## config.mk

```make
export PLATFORM = ihp-sg13g2
export DESIGN_NAME = out_signature_misr
export DESIGN_NICKNAME = d
export VERILOG_FILES = /design/src/rtl/out_signature_misr.sv
export SDC_FILE = /design/constraint.sdc
export NUM_CORES = 1
export LEC_CHECK = 0
export BUFFER_PORTS_ARGS = -buffer_cell sg13g2_buf_2
export CORE_MARGIN = 18
export CORE_UTILIZATION = 41
export DETAILED_ROUTE_END_ITERATION = 16
export MAX_ROUTING_LAYER = Metal4
export PLACE_DENSITY = 0.69
export RECOVER_POWER = 50
export SYNTH_ARGS = -nofsm -noshare
export SYNTH_HDL_FRONTEND = slang
export SYNTH_SLANG_ARGS = --single-unit
```

## constraint.sdc

```tcl
create_clock -name clk -period 3.38 [get_ports clk]
set_clock_uncertainty 0.15 [all_clocks]
set_input_delay 0.507 -clock clk [delete_from_list [all_inputs] [get_ports clk]]
set_output_delay 0.507 -clock clk [all_outputs]
set_load 0.05 [all_outputs]
```

## src/rtl/out_signature_misr.sv

```systemverilog
// Multiple-input signature register that compacts the fuzz DUT's out_flat word
// over a programmed number of accepted samples and compares the result with a golden value.
module out_signature_misr #(
  parameter int              DATA_W = 330,
  parameter int              SIG_W  = 32,
  parameter logic [SIG_W-1:0] POLY  = 32'h04C11DB7,
  parameter logic [SIG_W-1:0] SEED  = 32'hFFFFFFFF,
  parameter int              CNT_W  = 32
) (
  input  logic              clk,
  input  logic              rst,
  input  logic              start,
  input  logic [CNT_W-1:0]  num_cycles,
  input  logic              in_valid,
  input  logic [DATA_W-1:0] in_data,
  input  logic [SIG_W-1:0]  expected_sig,
  output logic              busy,
  output logic              done,
  output logic [SIG_W-1:0]  signature,
  output logic [CNT_W-1:0]  sample_count,
  output logic              pass
);

  localparam int N_CHUNKS = (DATA_W + SIG_W - 1) / SIG_W;
  localparam int PAD_W    = N_CHUNKS * SIG_W;

  localparam logic [1:0] ST_IDLE = 2'd0;
  localparam logic [1:0] ST_RUN  = 2'd1;
  localparam logic [1:0] ST_DONE = 2'd2;

  localparam logic [CNT_W-1:0] CNT_ZERO = {CNT_W{1'b0}};
  localparam logic [CNT_W-1:0] CNT_ONE  = {{(CNT_W-1){1'b0}}, 1'b1};

  // XOR of all zero-padded SIG_W-wide chunks of the input word.
  function automatic logic [SIG_W-1:0] fold_word(input logic [DATA_W-1:0] d);
    logic [PAD_W-1:0] padded;
    logic [SIG_W-1:0] acc;
    padded = {PAD_W{1'b0}};
    padded[DATA_W-1:0] = d;
    acc = {SIG_W{1'b0}};
    for (int k = 0; k < N_CHUNKS; k++) begin
      acc = acc ^ padded[k*SIG_W +: SIG_W];
    end
    return acc;
  endfunction

  // One MISR shift: Galois feedback on the outgoing MSB, then fold injection.
  function automatic logic [SIG_W-1:0] misr_step(input logic [SIG_W-1:0] sig,
                                                 input logic [SIG_W-1:0] fold);
    logic [SIG_W-1:0] fb;
    fb = sig[SIG_W-1] ? POLY : {SIG_W{1'b0}};
    return {sig[SIG_W-2:0], 1'b0} ^ fb ^ fold;
  endfunction

  logic [1:0]       state_r;
  logic [SIG_W-1:0] sig_r;
  logic [CNT_W-1:0] cnt_r;
  logic [CNT_W-1:0] target_r;
  logic             busy_r;
  logic             done_r;

  logic [1:0]       state_nxt_s;
  logic [SIG_W-1:0] sig_nxt_s;
  logic [CNT_W-1:0] cnt_nxt_s;
  logic [CNT_W-1:0] target_nxt_s;
  logic [CNT_W-1:0] cnt_inc_s;
  logic [SIG_W-1:0] fold_s;

  assign cnt_inc_s = cnt_r + CNT_ONE;
  assign fold_s    = fold_word(in_data);

  // Next-state and datapath selection for the IDLE/RUN/DONE controller.
  always_comb begin
    state_nxt_s  = state_r;
    sig_nxt_s    = sig_r;
    cnt_nxt_s    = cnt_r;
    target_nxt_s = target_r;
    case (state_r)
      ST_IDLE, ST_DONE: begin
        if (start) begin
          sig_nxt_s    = SEED;
          cnt_nxt_s    = CNT_ZERO;
          target_nxt_s = num_cycles;
          if (num_cycles == CNT_ZERO) begin
            state_nxt_s = ST_DONE;
          end else begin
            state_nxt_s = ST_RUN;
          end
        end else begin
          state_nxt_s = state_r;
        end
      end
      ST_RUN: begin
        if (in_valid) begin
          sig_nxt_s = misr_step(sig_r, fold_s);
          cnt_nxt_s = cnt_inc_s;
          if (cnt_inc_s == target_r) begin
            state_nxt_s = ST_DONE;
          end else begin
            state_nxt_s = ST_RUN;
          end
        end else begin
          state_nxt_s = ST_RUN;
        end
      end
      default: begin
        state_nxt_s = ST_IDLE;
      end
    endcase
  end

  // State, datapath and registered status flags.
  always_ff @(posedge clk or posedge rst) begin
    if (rst) begin
      state_r  <= ST_IDLE;
      sig_r    <= SEED;
      cnt_r    <= CNT_ZERO;
      target_r <= CNT_ZERO;
      busy_r   <= 1'b0;
      done_r   <= 1'b0;
    end else begin
      state_r  <= state_nxt_s;
      sig_r    <= sig_nxt_s;
      cnt_r    <= cnt_nxt_s;
      target_r <= target_nxt_s;
      busy_r   <= (state_nxt_s == ST_RUN);
      done_r   <= (state_nxt_s == ST_DONE);
    end
  end

  assign busy         = busy_r;
  assign done         = done_r;
  assign signature    = sig_r;
  assign sample_count = cnt_r;
  assign pass         = done_r && (sig_r == expected_sig);

endmodule

```

# Yosys cells after proc, flatten, opt, wreduce, memory -nomap -nowiden
# Cells that the tools add are included.
# word_totals
inputBits,398
romBits,0
word_cells,46
latch_bits,0
register_bits,100
n_memories,0
ram_bits,0
out_inout_bits,67
# op_classes
mux,12
magnitude_cmp,0
multipliers,0
n_eq_ne,8
n_shift,0
n_addsub,1
n_div,0
bitwise,12
reduce_logical,7
# ops
cell,count
32-bit bitwise XOR,10
32-bit 2-to-1 mux,4
32-bit case mux with 2 select lines,2
32-bit == test,2
"32-bit by 1-bit adder with 32-bit output, second input constant",1
32-bit zero test,1
32-bit by 10-bit bitwise XOR with 32-bit output,1
32-bit by 27-bit bitwise XOR with 32-bit output,1
27-bit 2-to-1 mux,1
2-bit 2-to-1 mux,4
"2-bit by 1-bit == test with 1-bit output, second input constant",2
"2-bit == test, second input constant",2
"2-bit inequality test, second input constant",2
2-bit case mux with 2 select lines,1
3-bit AND reduction,1
2-bit zero test,1
2-bit AND reduction,1
2-bit nonzero test,1
2-bit OR reduction,1
1-bit logical AND,1

# Depth between registers and ports, before layout
# Gate-level depths: netlist (run 1).
# logic_depth
word_depth,13
mapped_depth,12
ltp_nobuf,8

# Worst setup path before layout (run 1)
# No wires, ideal clock.
# synth_timing
path_type,register to output
startpoint,register sig_r[31] (netlist: signature[31])
endpoint,output pass
stages_incl_launch_ff,8
setup_slack_ps,947
arrival_time_ps,1776
required_time_ps,2723
path_cell_list,dfrbpq_1 buf_1 buf_1 xor2_1 nand4_1 nor4_1 nand4_1 nor4_1
# synth_via
elab_chain_cells,2
# synth_lines
element,line_no,rtl
start: declaration,56,logic [SIG_W-1:0] sig_r;
start signal: assignment,123,sig_r <= sig_nxt_s;
32-bit == test,135,assign pass = done_r && (sig_r == expected_sig);
1-bit logical AND,135,
end: declaration,21,output logic pass
# Every way passes these cells.

# Final worst setup path (run 1)
# layout_timing
startpoint,register sig_r[1] (netlist: signature[1])
endpoint,output pass
# The elaborated chain is that of the path after synthesis.

==> impl_results.md, run 1 <==
* CP bufs+invs at 1
* Vias/cell at between 5 and 6
* Clk root buf: buf_8
* Area leader, netlist: dfrbpq_1
* Comb pwr share at 39.1%
* Sink Count at 98
* CTS H-tree depth at 4
* FF+latch area at 4801 um^2
* Final setup viols at 0
* Post-synthesis simple-gate area fraction at 14.60%
* Worst setup path category: reg -> out
* CTS Buf Count at 17
* N_taps at 0
* Synth area leaders: dfrbpq_1 (30%), xnor2_1 (30%), xor2_1 (6.9%)
* Synth cell types at 34
* Max_slew headroom at 84.46%
* Metal2 Usage GRT at roughly a quarter
* Port bufs at between 400 and 500
* Final period utilization at between 70% and 80%
* Reg clk slew, reported paths at around 0.03 ns
* RSZ-0062 raised after global routing: no
* Row cnt at 51
* Mapped Area at 15910 um^2
* Hold Crit Class: reg -> reg
* Area of the multi-input gates at 10130 um^2
* Drt pass-1 iters at 5
* Sw Share at 32.85%
* Sequential area share after synthesis at 30.19%
* Vias in the first global route at just over 9000
* Power per Cell Area at 252.7 nW/um^2
* Post-synthesis mux area share at 4.221%
* Starting Density at between 40% and 50%
* Fin nets at about 1900
* Worst-Margin Slew at 0.3896 ns
* GP Congestion at 0.8973
* # diodes at 0
* TritonCTS clock tree: done
* Post-DP HPWL at 42.10 mm
* PnR Total Power at ~5.2 mW
* Setup TNS at 0 ns
* # resized after CTS at 0
* Compound-gate portion of the synthesized area at 8.064%
* Post-CTS setup buffers at 0
* Cells after DPL at between 1000 and 1500
* Largest stage delay, worst path at between 0.2 and 0.3 ns
* Largest family of logic cells by synthesized area: XOR/XNOR gates
* Synth Instances at 1027
* CP endpoint kind: output pin
* DRC at 0
* Syn Area/Cell at 15.49 um^2
* Total number of vias at ~8500
* Post-DP Area at 19920 um^2
* Family with the most delay on the worst path: simple AND/OR/NAND/NOR gates
* Max clock buf depth at 2
* Initial DRC count at 381
* Hold-fix buffers, CTS at 0
* Initial antenna violation count at 0
* Top-count cell post-synth: xnor2_1
* Ordered list of cells on the worst path: xor2_1 -> nand4_1 -> nor4_1 -> nand4_1 -> nor4_1 -> buf_2
* Final-report hold violation count at 0
* Routed wire length at 47.83 mm
* Top Usage Layer GRT: Metal2
* Synth warn at 1
* Ports at 465
* Finished Layout Cells at 1530
* Share of power burned in registers at 40.0%
* Final instance area at 20670 um^2
* Final Max Slew Viols at 0
* Clock group share of total power at about a fifth
* Seq cells post-synth at 98
* DIE AREA at 54270 um^2
* Pleak at 1205 nW
* Global-route wire length before repair at a little under 70 mm
* Final hold slack at 0.1777 ns
* Setup ws final at 0.9689 ns
* Gr ovfl total at 0
* Slowest CP cell: dfrbpq_1
* Max-Cap Viols at 0
* Failing checks: fanout limit
* Startpoint Class: flop
* Gr usage total at 15.79%
* Fmax achieved at 414.7 MHz
* XOR/XNOR Fraction of Synth Area at 36.78%
* Post-synth top flop: dfrbpq_1
* Final ANT Viol Nets at 0
* GR Layer Usage Metal3 at between 10% and 20%
* Post-layout min period at about 2.4 ns
* Most frequent cells after synthesis: xnor2_1 (327), dfrbpq_1 (98), o21ai_1 (90)
* Die X at roughly 230 um
* Internal Pwr Total at roughly 3.5 mW
* Largest net degree at the start of global routing at 17
* Die Height at 233.0 um
* Worst IR drop on VDD at 0.01165 V
* Sw Pwr at 1.716 mW
* Crit path max fanout at 4
* Arrival time worst endpoint at 1.75 ns
* Post-synthesis net count at 1425
* Synth top area share at 30.19%
* GR Util Metal4 at less than 1%
* Share of cells above drive strength 1 at between 20% and 30%
* Fin util at 54.62%
* Fill count at about 2200
* DP Worst Slack at 0.9694 ns
* Routed WL per cell at 31.26 um
* Worst Path Required at 2.72 ns
* Synthesis-to-finish area growth at 29.97%
* Max-fanout violation count at 1
* Core box area at 37850 um^2
* Clock latency on the worst-skew pair at ~0.30 ns
* Status: finished with violations
cells in the final DEF, fill, tap and decap left out:
master    instances
a21o_1           10
a21oi_1          15
a221oi_1          8
a22oi_1           8
and2_1           12
and3_1            6
and3_2            1
and4_1            3
buf_1           114
buf_16           16
buf_2           421
buf_8             1
dfrbpq_1         98
inv_1            64
mux2_1           37
nand2_1          36
nand2_2           1
nand2b_1         14
nand3_1          54
nand3b_1          3
nand4_1          28
nor2_1           22
nor2b_1          13
nor3_1           22
nor3_2            1
nor4_1           18
nor4_2            4
o21ai_1          90
or2_1             5
or3_1             1
or4_1             1
xnor2_1         327
xor2_1           76
layout make-up:
class                   count  area share, %
flip-flops and latches     98          23.22
multi-input cells         816          48.99
inverters                  50          1.317
clock inverters            14         0.3686
clock buffers              17          3.625
repair buffers            535          22.48
sequential cells by signal, indices dropped and copies added, names as in the netlist:
name / flops
done: 1
sample_count: 32
signature: 32
state_r: 1
target_r: 32
power by group through the flow:
stage | Combinational (mW) | Sequential [mW] | Clock [mW]
3_3_place_gp | 2.05 | 2.11 | 0
5_1_grt | 2.21 | 2.12 | 1.15
6_report | 2.04 | 2.09 | 1.09
3_5_place_dp | 2.08 | 2.11 | 0
2_1_floorplan | 1.51 | 2.04 | 0
4_1_cts | 2.08 | 2.10 | 1.11
cell families after synthesis:
logic type             Yosys count
flip-flops                      98
AO/OA/AOI/OAI                  131
XOR/XNOR                       403
multiplexers                    37
buffers and inverters          113
AND/OR/NAND/NOR                245
path summary, 6_finish.rpt:
check | startpoint | end | slack, ns | cells after the start
max in group asynchronous | rst | target_r[21] | 1.89 | 5
min | target_r[19] | target_r[19] | 0.18 | 1
max reg2reg | sample_count[11] | state_r[0] | 1.07 | 10
min in group asynchronous | rst | signature[28] | 0.37 | 2
min reg2reg | target_r[19] | target_r[19] | 0.18 | 1
max | signature[1] | pass | 0.97 | 6
routing by layer:
| metal | wire length (um) | part of all wire (%) | vias up |
|---|---|---|---|
| Metal5 | 0 | 0 | - |
| Metal4 | 950 | 2.0 | 0 |
| Metal3 | 23140 | 48 | 175 |
| Metal2 | 23750 | 50 | 3855 |
| Metal1 | - | - | 4469 |
(Power assumes the default switching activity.)
==> run 2, diff against run 1 <==
==> constraint.sdc (replaced) <==
create_clock -name clk -period 2.3 [get_ports clk]
set_clock_uncertainty 0.15 [all_clocks]
set_input_delay 0.345 -clock clk [delete_from_list [all_inputs] [get_ports clk]]
set_output_delay 0.345 -clock clk [all_outputs]
set_load 0.05 [all_outputs]
==> run 2 against run 1 <==
The flow still finishes with violations (fanout limit). Via count rose by 0.44%. Final area is 0.52% higher. Setup slack worse by 0.76 ns. Die area stayed put. Sequential power grew 47%. Utilization is 0.28 points higher. Sequential share of layout area shrank 0.12 points. Count of clock-buffer cells in the layout unchanged. Combinational power up 49%. Global-route usage up 0.066 points. Hold slack worse by 0.086 ns. Largest power group unchanged.
==> impl_results.md, run 2 (same netlist as run 1, synthesis figures left out) <==
* Power per Cell Area at 371.3 nW/um^2 (+47%)
* TritonCTS clock tree: done
* Drt pass-1 iters at 5 (unchanged)
* Fmax achieved at 478.9 MHz
* Arrival time worst endpoint at 2.12 ns (+0.37 ns)
* Row cnt at 51 (unchanged)
* Status: finished with violations
* Max-fanout violation count at 1 (unchanged)
* Post-DP HPWL at 42.14 mm (about the same)
* Pleak at 1192 nW (-1.1%)
* # resized after CTS at 0 (unchanged)
* Crit path max fanout at 7 (+3)
* # diodes at 0 (unchanged)
* Die X at 233.0 um (unchanged)
* Startpoint Class: flop
* Gr usage total at 15.85% (+0.066 points)
* Final-report hold violation count at 0 (unchanged)
* Core box area at 37850 um^2 (unchanged)
* Worst reg-to-reg path cell count at 10 (unchanged)
* Starting Density at 42.03% (unchanged)
* Clk root buf: buf_8
* Largest net degree at the start of global routing at 17 (unchanged)
* Post-layout min period at 2.088 ns
* CP endpoint kind: flop
* Ports at 465 (unchanged)
* CTS H-tree depth at 4 (unchanged)
* Worst-Margin Slew at 0.4702 ns (+0.08064 ns)
* Setup TNS at 0 ns (unchanged)
* Final Max Slew Viols at 0 (unchanged)
* Hold Path Sink: target_r[2]
* Die Height at 233.0 um (unchanged)
* Most frequent cells in the layout: buf_2 (444), xnor2_1 (327), dfrbpq_1 (98), buf_1 (98), o21ai_1 (90)
* Worst setup path category: reg -> reg
* Routed WL per cell at 31.37 um (+0.34%)
* Setup crit start: sample_count[7]
* PnR Total Power at 7.715 mW (+48%)
* DIE AREA at 54270 um^2 (unchanged)
* Clock latency on the worst-skew pair at 0.30 ns (about the same)
* Final ANT Viol Nets at 0 (unchanged)
* Final setup viols at 0 (unchanged)
* Hold Startpoint: num_cycles[2]
* Share of cells above drive strength 1 at 30.49% (+1.4 points)
* Hold-fix buffers, CTS at 0 (unchanged)
* Hold Crit Class: in -> reg
* Gr ovfl total at 0 (unchanged)
* Post-CTS setup buffers at 0 (unchanged)
* GP Congestion at 0.8692 (-3.1%)
* Worst Hold Depth at 2 (+1)
* RSZ-0062 raised after global routing: no
* Synthesis-to-finish area growth at 30.64%
* Vias in the first global route at 9110 (+0.56%)
* R2R setup slack at 0.21 ns (-0.86 ns)
* Fin nets at 1924 (+0.42%)
* CTS Buf Count at 17 (unchanged)
* N_taps at 0 (unchanged)
* Reg clk slew, reported paths at 0.03 ns (about the same)
* Initial DRC count at 434 (+14%)
* Port bufs at 464 (unchanged)
* Max-Cap Viols at 0 (unchanged)
* Most common cell after layout, fill and taps aside: buf_2
* Routed wire length at 48.25 mm (+0.87%)
* Initial antenna violation count at 0 (unchanged)
* Vias/cell at 5.550 (about the same)
* Failing checks: fanout limit
* Global-route wire length before repair at 68.41 mm (about the same)
* Worst IR drop on VDD at 0.008375 V (-28%)
* Max clock buf depth at 2 (unchanged)
* DRC at 0 (unchanged)
* Final period utilization at approximately nine tenths
* Worst Path Required at 2.33 ns (-0.39 ns)
* Max_slew headroom at 81.25% (-3.2 points)
* Sink Count at 98 (unchanged)
* Worst r2r src: sample_count[7]
* Total number of vias at 8536 (+0.44%)
* RR Endpoint: state_r[0]
run 2: cell types whose count changed in the layout (fill, tap and decap cells not counted), sizes merged:
cell	delta
buf	+8
run 2: metal layers:
metal,vias to the layer above,wire [um],GRT usage [%]
Metal2,3850,23180,26.08
Metal1,4478,-,-
Metal4,0,1832,0.5460
Metal5,-,0,-
Metal3,208,23240,19.82
run 2: per-stage QoR:
step / util (%) / cell area [um^2] / instances / worst slack [ns] / hold slack (ns)
final: 54.90 / 20780 / 1538 / 0.2120 / 0.09201
after global routing: 54.90 / 20780 / 1538 / 0.05691 / 0.05909
after CTS: 54.97 / 20800 / 1536 / 0.07159 / 0.06728
after detailed placement: 52.79 / 19980 / 1505 / 0.08592 / 0.1723
after global placement: 52.79 / 19980 / 1505 / 0.1947 / 0.1718
after floorplan: - / 15910 / 1027 / 0.02930 / 0.1523
run 2: final cells by class:
class	instances	area, um^2
Sequential cell	98	4801
Timing Repair Buffer	543	4754
Multi-Input combinational cell	816	10130
Clock buffer	17	749.3
Fill cell	2174	17070
Inverter	50	272.2
Clock inverter	14	76.20
run 2: where the power goes:
group	switching (mW)	total (mW)	internal, mW
logic	1.67	3.03	1.37
clock network	0.545	1.61	1.06
registers	0.323	3.07	2.75
total	2.54	7.71	5.18
run 2: worst max-delay path by stage:
stage	endpoint	slack (ns)	depth (start not counted)
floorplan	pass	0.03	7
global placement	state_r[0]	0.19	9
finish	state_r[0]	0.21	10
detailed placement	done	0.09	10
global route	state_r[0]	0.06	10
CTS	state_r[0]	0.07	10
run 2: critical path, cell delays in order (launching register included):
cell and delay, ns:
dfrbpq_1 0.27, nand4_1 0.29, nor4_2 0.25, buf_2 0.15
buf_1 0.12, nand3_1 0.14, mux2_1 0.15, a221oi_1 0.19
nor3_2 0.08, o21ai_1 0.09, a21o_1 0.09
==> run 3, diff against run 2 <==
--- a/config.mk
+++ b/config.mk
@@ -5,12 +5,13 @@
 export SDC_FILE = /design/constraint.sdc
 export NUM_CORES = 1
 export LEC_CHECK = 0
+export ABC_AREA = 1
 export BUFFER_PORTS_ARGS = -buffer_cell sg13g2_buf_2
 export CORE_MARGIN = 18
 export CORE_UTILIZATION = 41
 export DETAILED_ROUTE_END_ITERATION = 16
 export MAX_ROUTING_LAYER = Metal4
-export PLACE_DENSITY = 0.69
+export PLACE_DENSITY = 0.7
 export RECOVER_POWER = 50
 export SYNTH_ARGS = -nofsm -noshare
 export SYNTH_HDL_FRONTEND = slang
==> run 3 against run 2 <==
The flow finishes with violations (fanout limit, setup timing). Final cell count is 1.4% higher. Combinational power up 11%. Critical path depth is 9 higher. Final area is 3.5% lower. Via count down 3.4%. Area after synthesis fell by 8.0%. Count of clock-buffer cells in the layout stayed put. Synthesized cell count down 1.9%. Critical path type unchanged. Critical endpoint unchanged. Largest power group unchanged. Highest routed layer unchanged.
==> impl_results.md, run 3 <==
* Top-count cell post-synth: xnor2_1
* Sink Count at 98 (unchanged)
* Internal Pwr Total at 5.547 mW (+7.1%)
* Post-layout min period at 2.424 ns (+0.3357 ns)
* Ports at 465 (unchanged)
* Setup TNS at -0.2187 ns (-0.2187 ns)
* Startpoint Class: flop
* PnR Total Power at 8.385 mW (+8.7%)
* Hold-fix buffers, CTS at 0 (unchanged)
* Routed wire length at 45.73 mm (-5.2%)
* Worst IR drop on VDD at 0.009159 V (+9.4%)
* Initial DRC count at 452 (+4.1%)
* Worst-Margin Slew at 0.4566 ns (-0.01361 ns)
* Status: finished with violations
* Power per Cell Area at 418.3 nW/um^2 (+13%)
* Seq cells post-synth at 98 (unchanged)
* Die Height at 224.9 um (-3.5%)
* Core box area at 34850 um^2 (-7.9%)
* Setup ws final at -0.1236 ns (-0.3357 ns)
* Sw Pwr at 2.837 mW (+12%)
* Clk root buf: buf_8
* Area of the multi-input gates at 9145 um^2 (-9.7%)
* Gr ovfl total at 0 (unchanged)
* Synth cell types at 30 (-12%)
* Worst setup path category: reg -> reg
* Final hold slack at 0.06425 ns (-0.02776 ns)
* Total number of vias at 8247 (-3.4%)
* Crit path max fanout at 4 (-3)
* Fill count at 1963 (-9.7%)
* Vias in the first global route at 8782 (-3.6%)
* TritonCTS clock tree: done
* Max-fanout violation count at 1 (unchanged)
* Max clock buf depth at 2 (unchanged)
* Arrival time worst endpoint at 2.46 ns (+0.34 ns)
* Fmax achieved at 412.6 MHz (-14%)
* CTS Buf Count at 17 (unchanged)
* # diodes at 0 (unchanged)
* Final instance area at 20040 um^2 (-3.5%)
* GP Congestion at 0.8404 (-3.3%)
* Global-route wire length before repair at 65.77 mm (-3.9%)
* CP bufs+invs at 2 (unchanged)
* Synthesis-to-finish area growth at 37.04%
* Fin nets at 1945 (+1.1%)
* Starting Density at 41.97% (-0.058 points)
* DIE AREA at 50570 um^2 (-6.8%)
* Final-report hold violation count at 0 (unchanged)
* Max_slew headroom at 81.79% (+0.54 points)
* N_taps at 0 (unchanged)
* Synth warn at 1 (unchanged)
* Synth area leaders: dfrbpq_1 (33%), xnor2_1 (27%), xor2_1 (7.7%)
* Fin util at 57.51% (+2.6 points)
* Drt pass-1 iters at 4 (-1)
* Finished Layout Cells at 1559 (+1.4%)
* Failing checks: fanout limit, setup timing
* Clock latency on the worst-skew pair at 0.30 ns (about the same)
* Share of power burned in registers at 40.7% (+0.9 points)
* Initial antenna violation count at 0 (unchanged)
* Post-synth top flop: dfrbpq_1
* Slowest CP cell: dfrbpq_2
* Clock group share of total power at 19.1% (-1.7 points)
* FF+latch area at 4806 um^2 (+0.11%)
* Synth top area share at 32.82% (+2.6 points)
* Row cnt at 49 (-3.9%)
* Post-synthesis net count at 1406 (-1.3%)
* Sw Share at 33.83% (+0.95 points)
* Family with the most delay on the worst path: simple AND/OR/NAND/NOR gates
* Die X at 224.9 um (-3.5%)
* Share of cells above drive strength 1 at 31.82% (+1.3 points)
* Port bufs at 464 (unchanged)
* Area leader, netlist: dfrbpq_1
* DP Worst Slack at -0.03663 ns (-0.1225 ns)
* Post-DP HPWL at 40.52 mm (-3.8%)
* Largest net degree at the start of global routing at 17 (unchanged)
* Cells after DPL at 1517 (+0.80%)
* Largest stage delay, worst path at 0.20 ns (-0.09 ns)
* Worst Path Required at 2.33 ns (about the same)
* Hold Crit Class: in -> reg
* RSZ-0062 raised after global routing: yes
* Most frequent cells in the layout: buf_2 (449), xnor2_1 (271), nand2_1 (128)
* Max-Cap Viols at 0 (unchanged)
* Final period utilization at 105.4% (+15 points)
* Pleak at 1055 nW (-12%)
* Gr usage total at 16.25% (+0.40 points)
* Ordered list of cells on the worst path: nand2_2 -> nor3_2 -> nand4_1 -> nor3_2 -> nand4_1 -> nor3_2 -> nand4_1 -> buf_2 -> nor2_2 -> nand2_2 -> nor2b_2 -> buf_1 -> nand4_1 -> nand3b_1 -> nand2_1 -> nor3_2 -> nand2_1 -> nand2_2 -> nand2_2
* Final Max Slew Viols at 0 (unchanged)
* Most common cell after layout, fill and taps aside: buf_2
* Sequential area share after synthesis at 32.82% (+2.6 points)
* Reg clk slew, reported paths at 0.03 ns (about the same)
* Mapped Area at 14630 um^2 (-8.0%)
* Most frequent cells after synthesis: xnor2_1 (271), nand2_1 (135), o21ai_1 (113)
* Routed WL per cell at 29.33 um (-6.5%)
* Synth Instances at 1008 (-1.9%)
* Vias/cell at 5.290 (-4.7%)
* CP endpoint kind: flop
* CTS H-tree depth at 4 (unchanged)
* Syn Area/Cell at 14.51 um^2 (-6.3%)
* Final ANT Viol Nets at 0 (unchanged)
* Post-DP Area at 19140 um^2 (-4.2%)
* DRC at 0 (unchanged)
* Final setup viols at 2 (+2)
* Comb pwr share at 40.2% (+0.9 points)
## run 3: timing repair
| action | in CTS | in global routing |
|---|---|---|
| gates cloned | 0 | 0 |
| endpoints found under the setup margin | 2 | 3 |
| resized for setup | 3 | 10 |
| setup buffers | 6 | 9 |
| pin swaps | 1 | 9 |
## run 3: per-layer routing
metal | vias to the layer above | track usage [%] | routed length, um
Metal1 | 4402 | - | -
Metal2 | 3684 | 27.73 | 23130
Metal3 | 161 | 19.81 | 21380
Metal4 | 0 | 0.1985 | 1223
Metal5 | - | - | 0
## run 3: logic make-up (layout without fill, tap and decap cells)
kind of cell    Yosys count  count (layout)  synth area share, %
compound gates          144             144                9.353
xor+xnor                349             349                34.64
buf+inv                 116             667                4.900
flops                    98              98                32.82
mux                      10              10                1.241
simple gates            291             291                17.05
## run 3: power groups by stage
stage / sequential (mW) / combinational, mW / clock [mW]
2_1_floorplan: 3.37 / 2.31 / 0
3_3_place_gp: 3.43 / 3.29 / 0
3_5_place_dp: 3.43 / 3.34 / 0
4_1_cts: 3.42 / 3.36 / 1.63
5_1_grt: 3.46 / 3.68 / 1.70
6_report: 3.41 / 3.37 / 1.60
## run 3: worst register-to-register path, stage by stage (launching register included)
cell and delay (ns):
dfrbpq_2 0.20, nand2_2 0.06, nor3_2 0.10, nand4_1 0.18, nor3_2 0.14, nand4_1 0.16
nor3_2 0.16, nand4_1 0.11, buf_2 0.11, nor2_2 0.09, nand2_2 0.07, nor2b_2 0.11
buf_1 0.10, nand4_1 0.14, nand3b_1 0.09, nand2_1 0.07, nor3_2 0.11, nand2_1 0.09
nand2_2 0.04, nand2_2 0.04
## run 3: path summary, 6_finish.rpt
kind	slack (ns)	cells after the start	start	end
worst min register to register	0.16	2	target_r[0]	target_r[0]
max in group asynchronous	0.96	5	rst	signature[2]
worst max register to register	-0.12	19	sample_count[1]	state_r[0]
min in group asynchronous	0.31	2	rst	target_r[3]
worst min-delay path	0.06	3	num_cycles[16]	target_r[16]
worst max-delay path	-0.12	19	sample_count[1]	state_r[0]
## run 3: final cells by class
class	count	area share [%]
multi-input combinational	794	45.62
timing repair buffer	545	23.80
clock inverter	14	0.3802
clock buffer	17	3.739
sequential	98	23.98
inverter	91	2.480
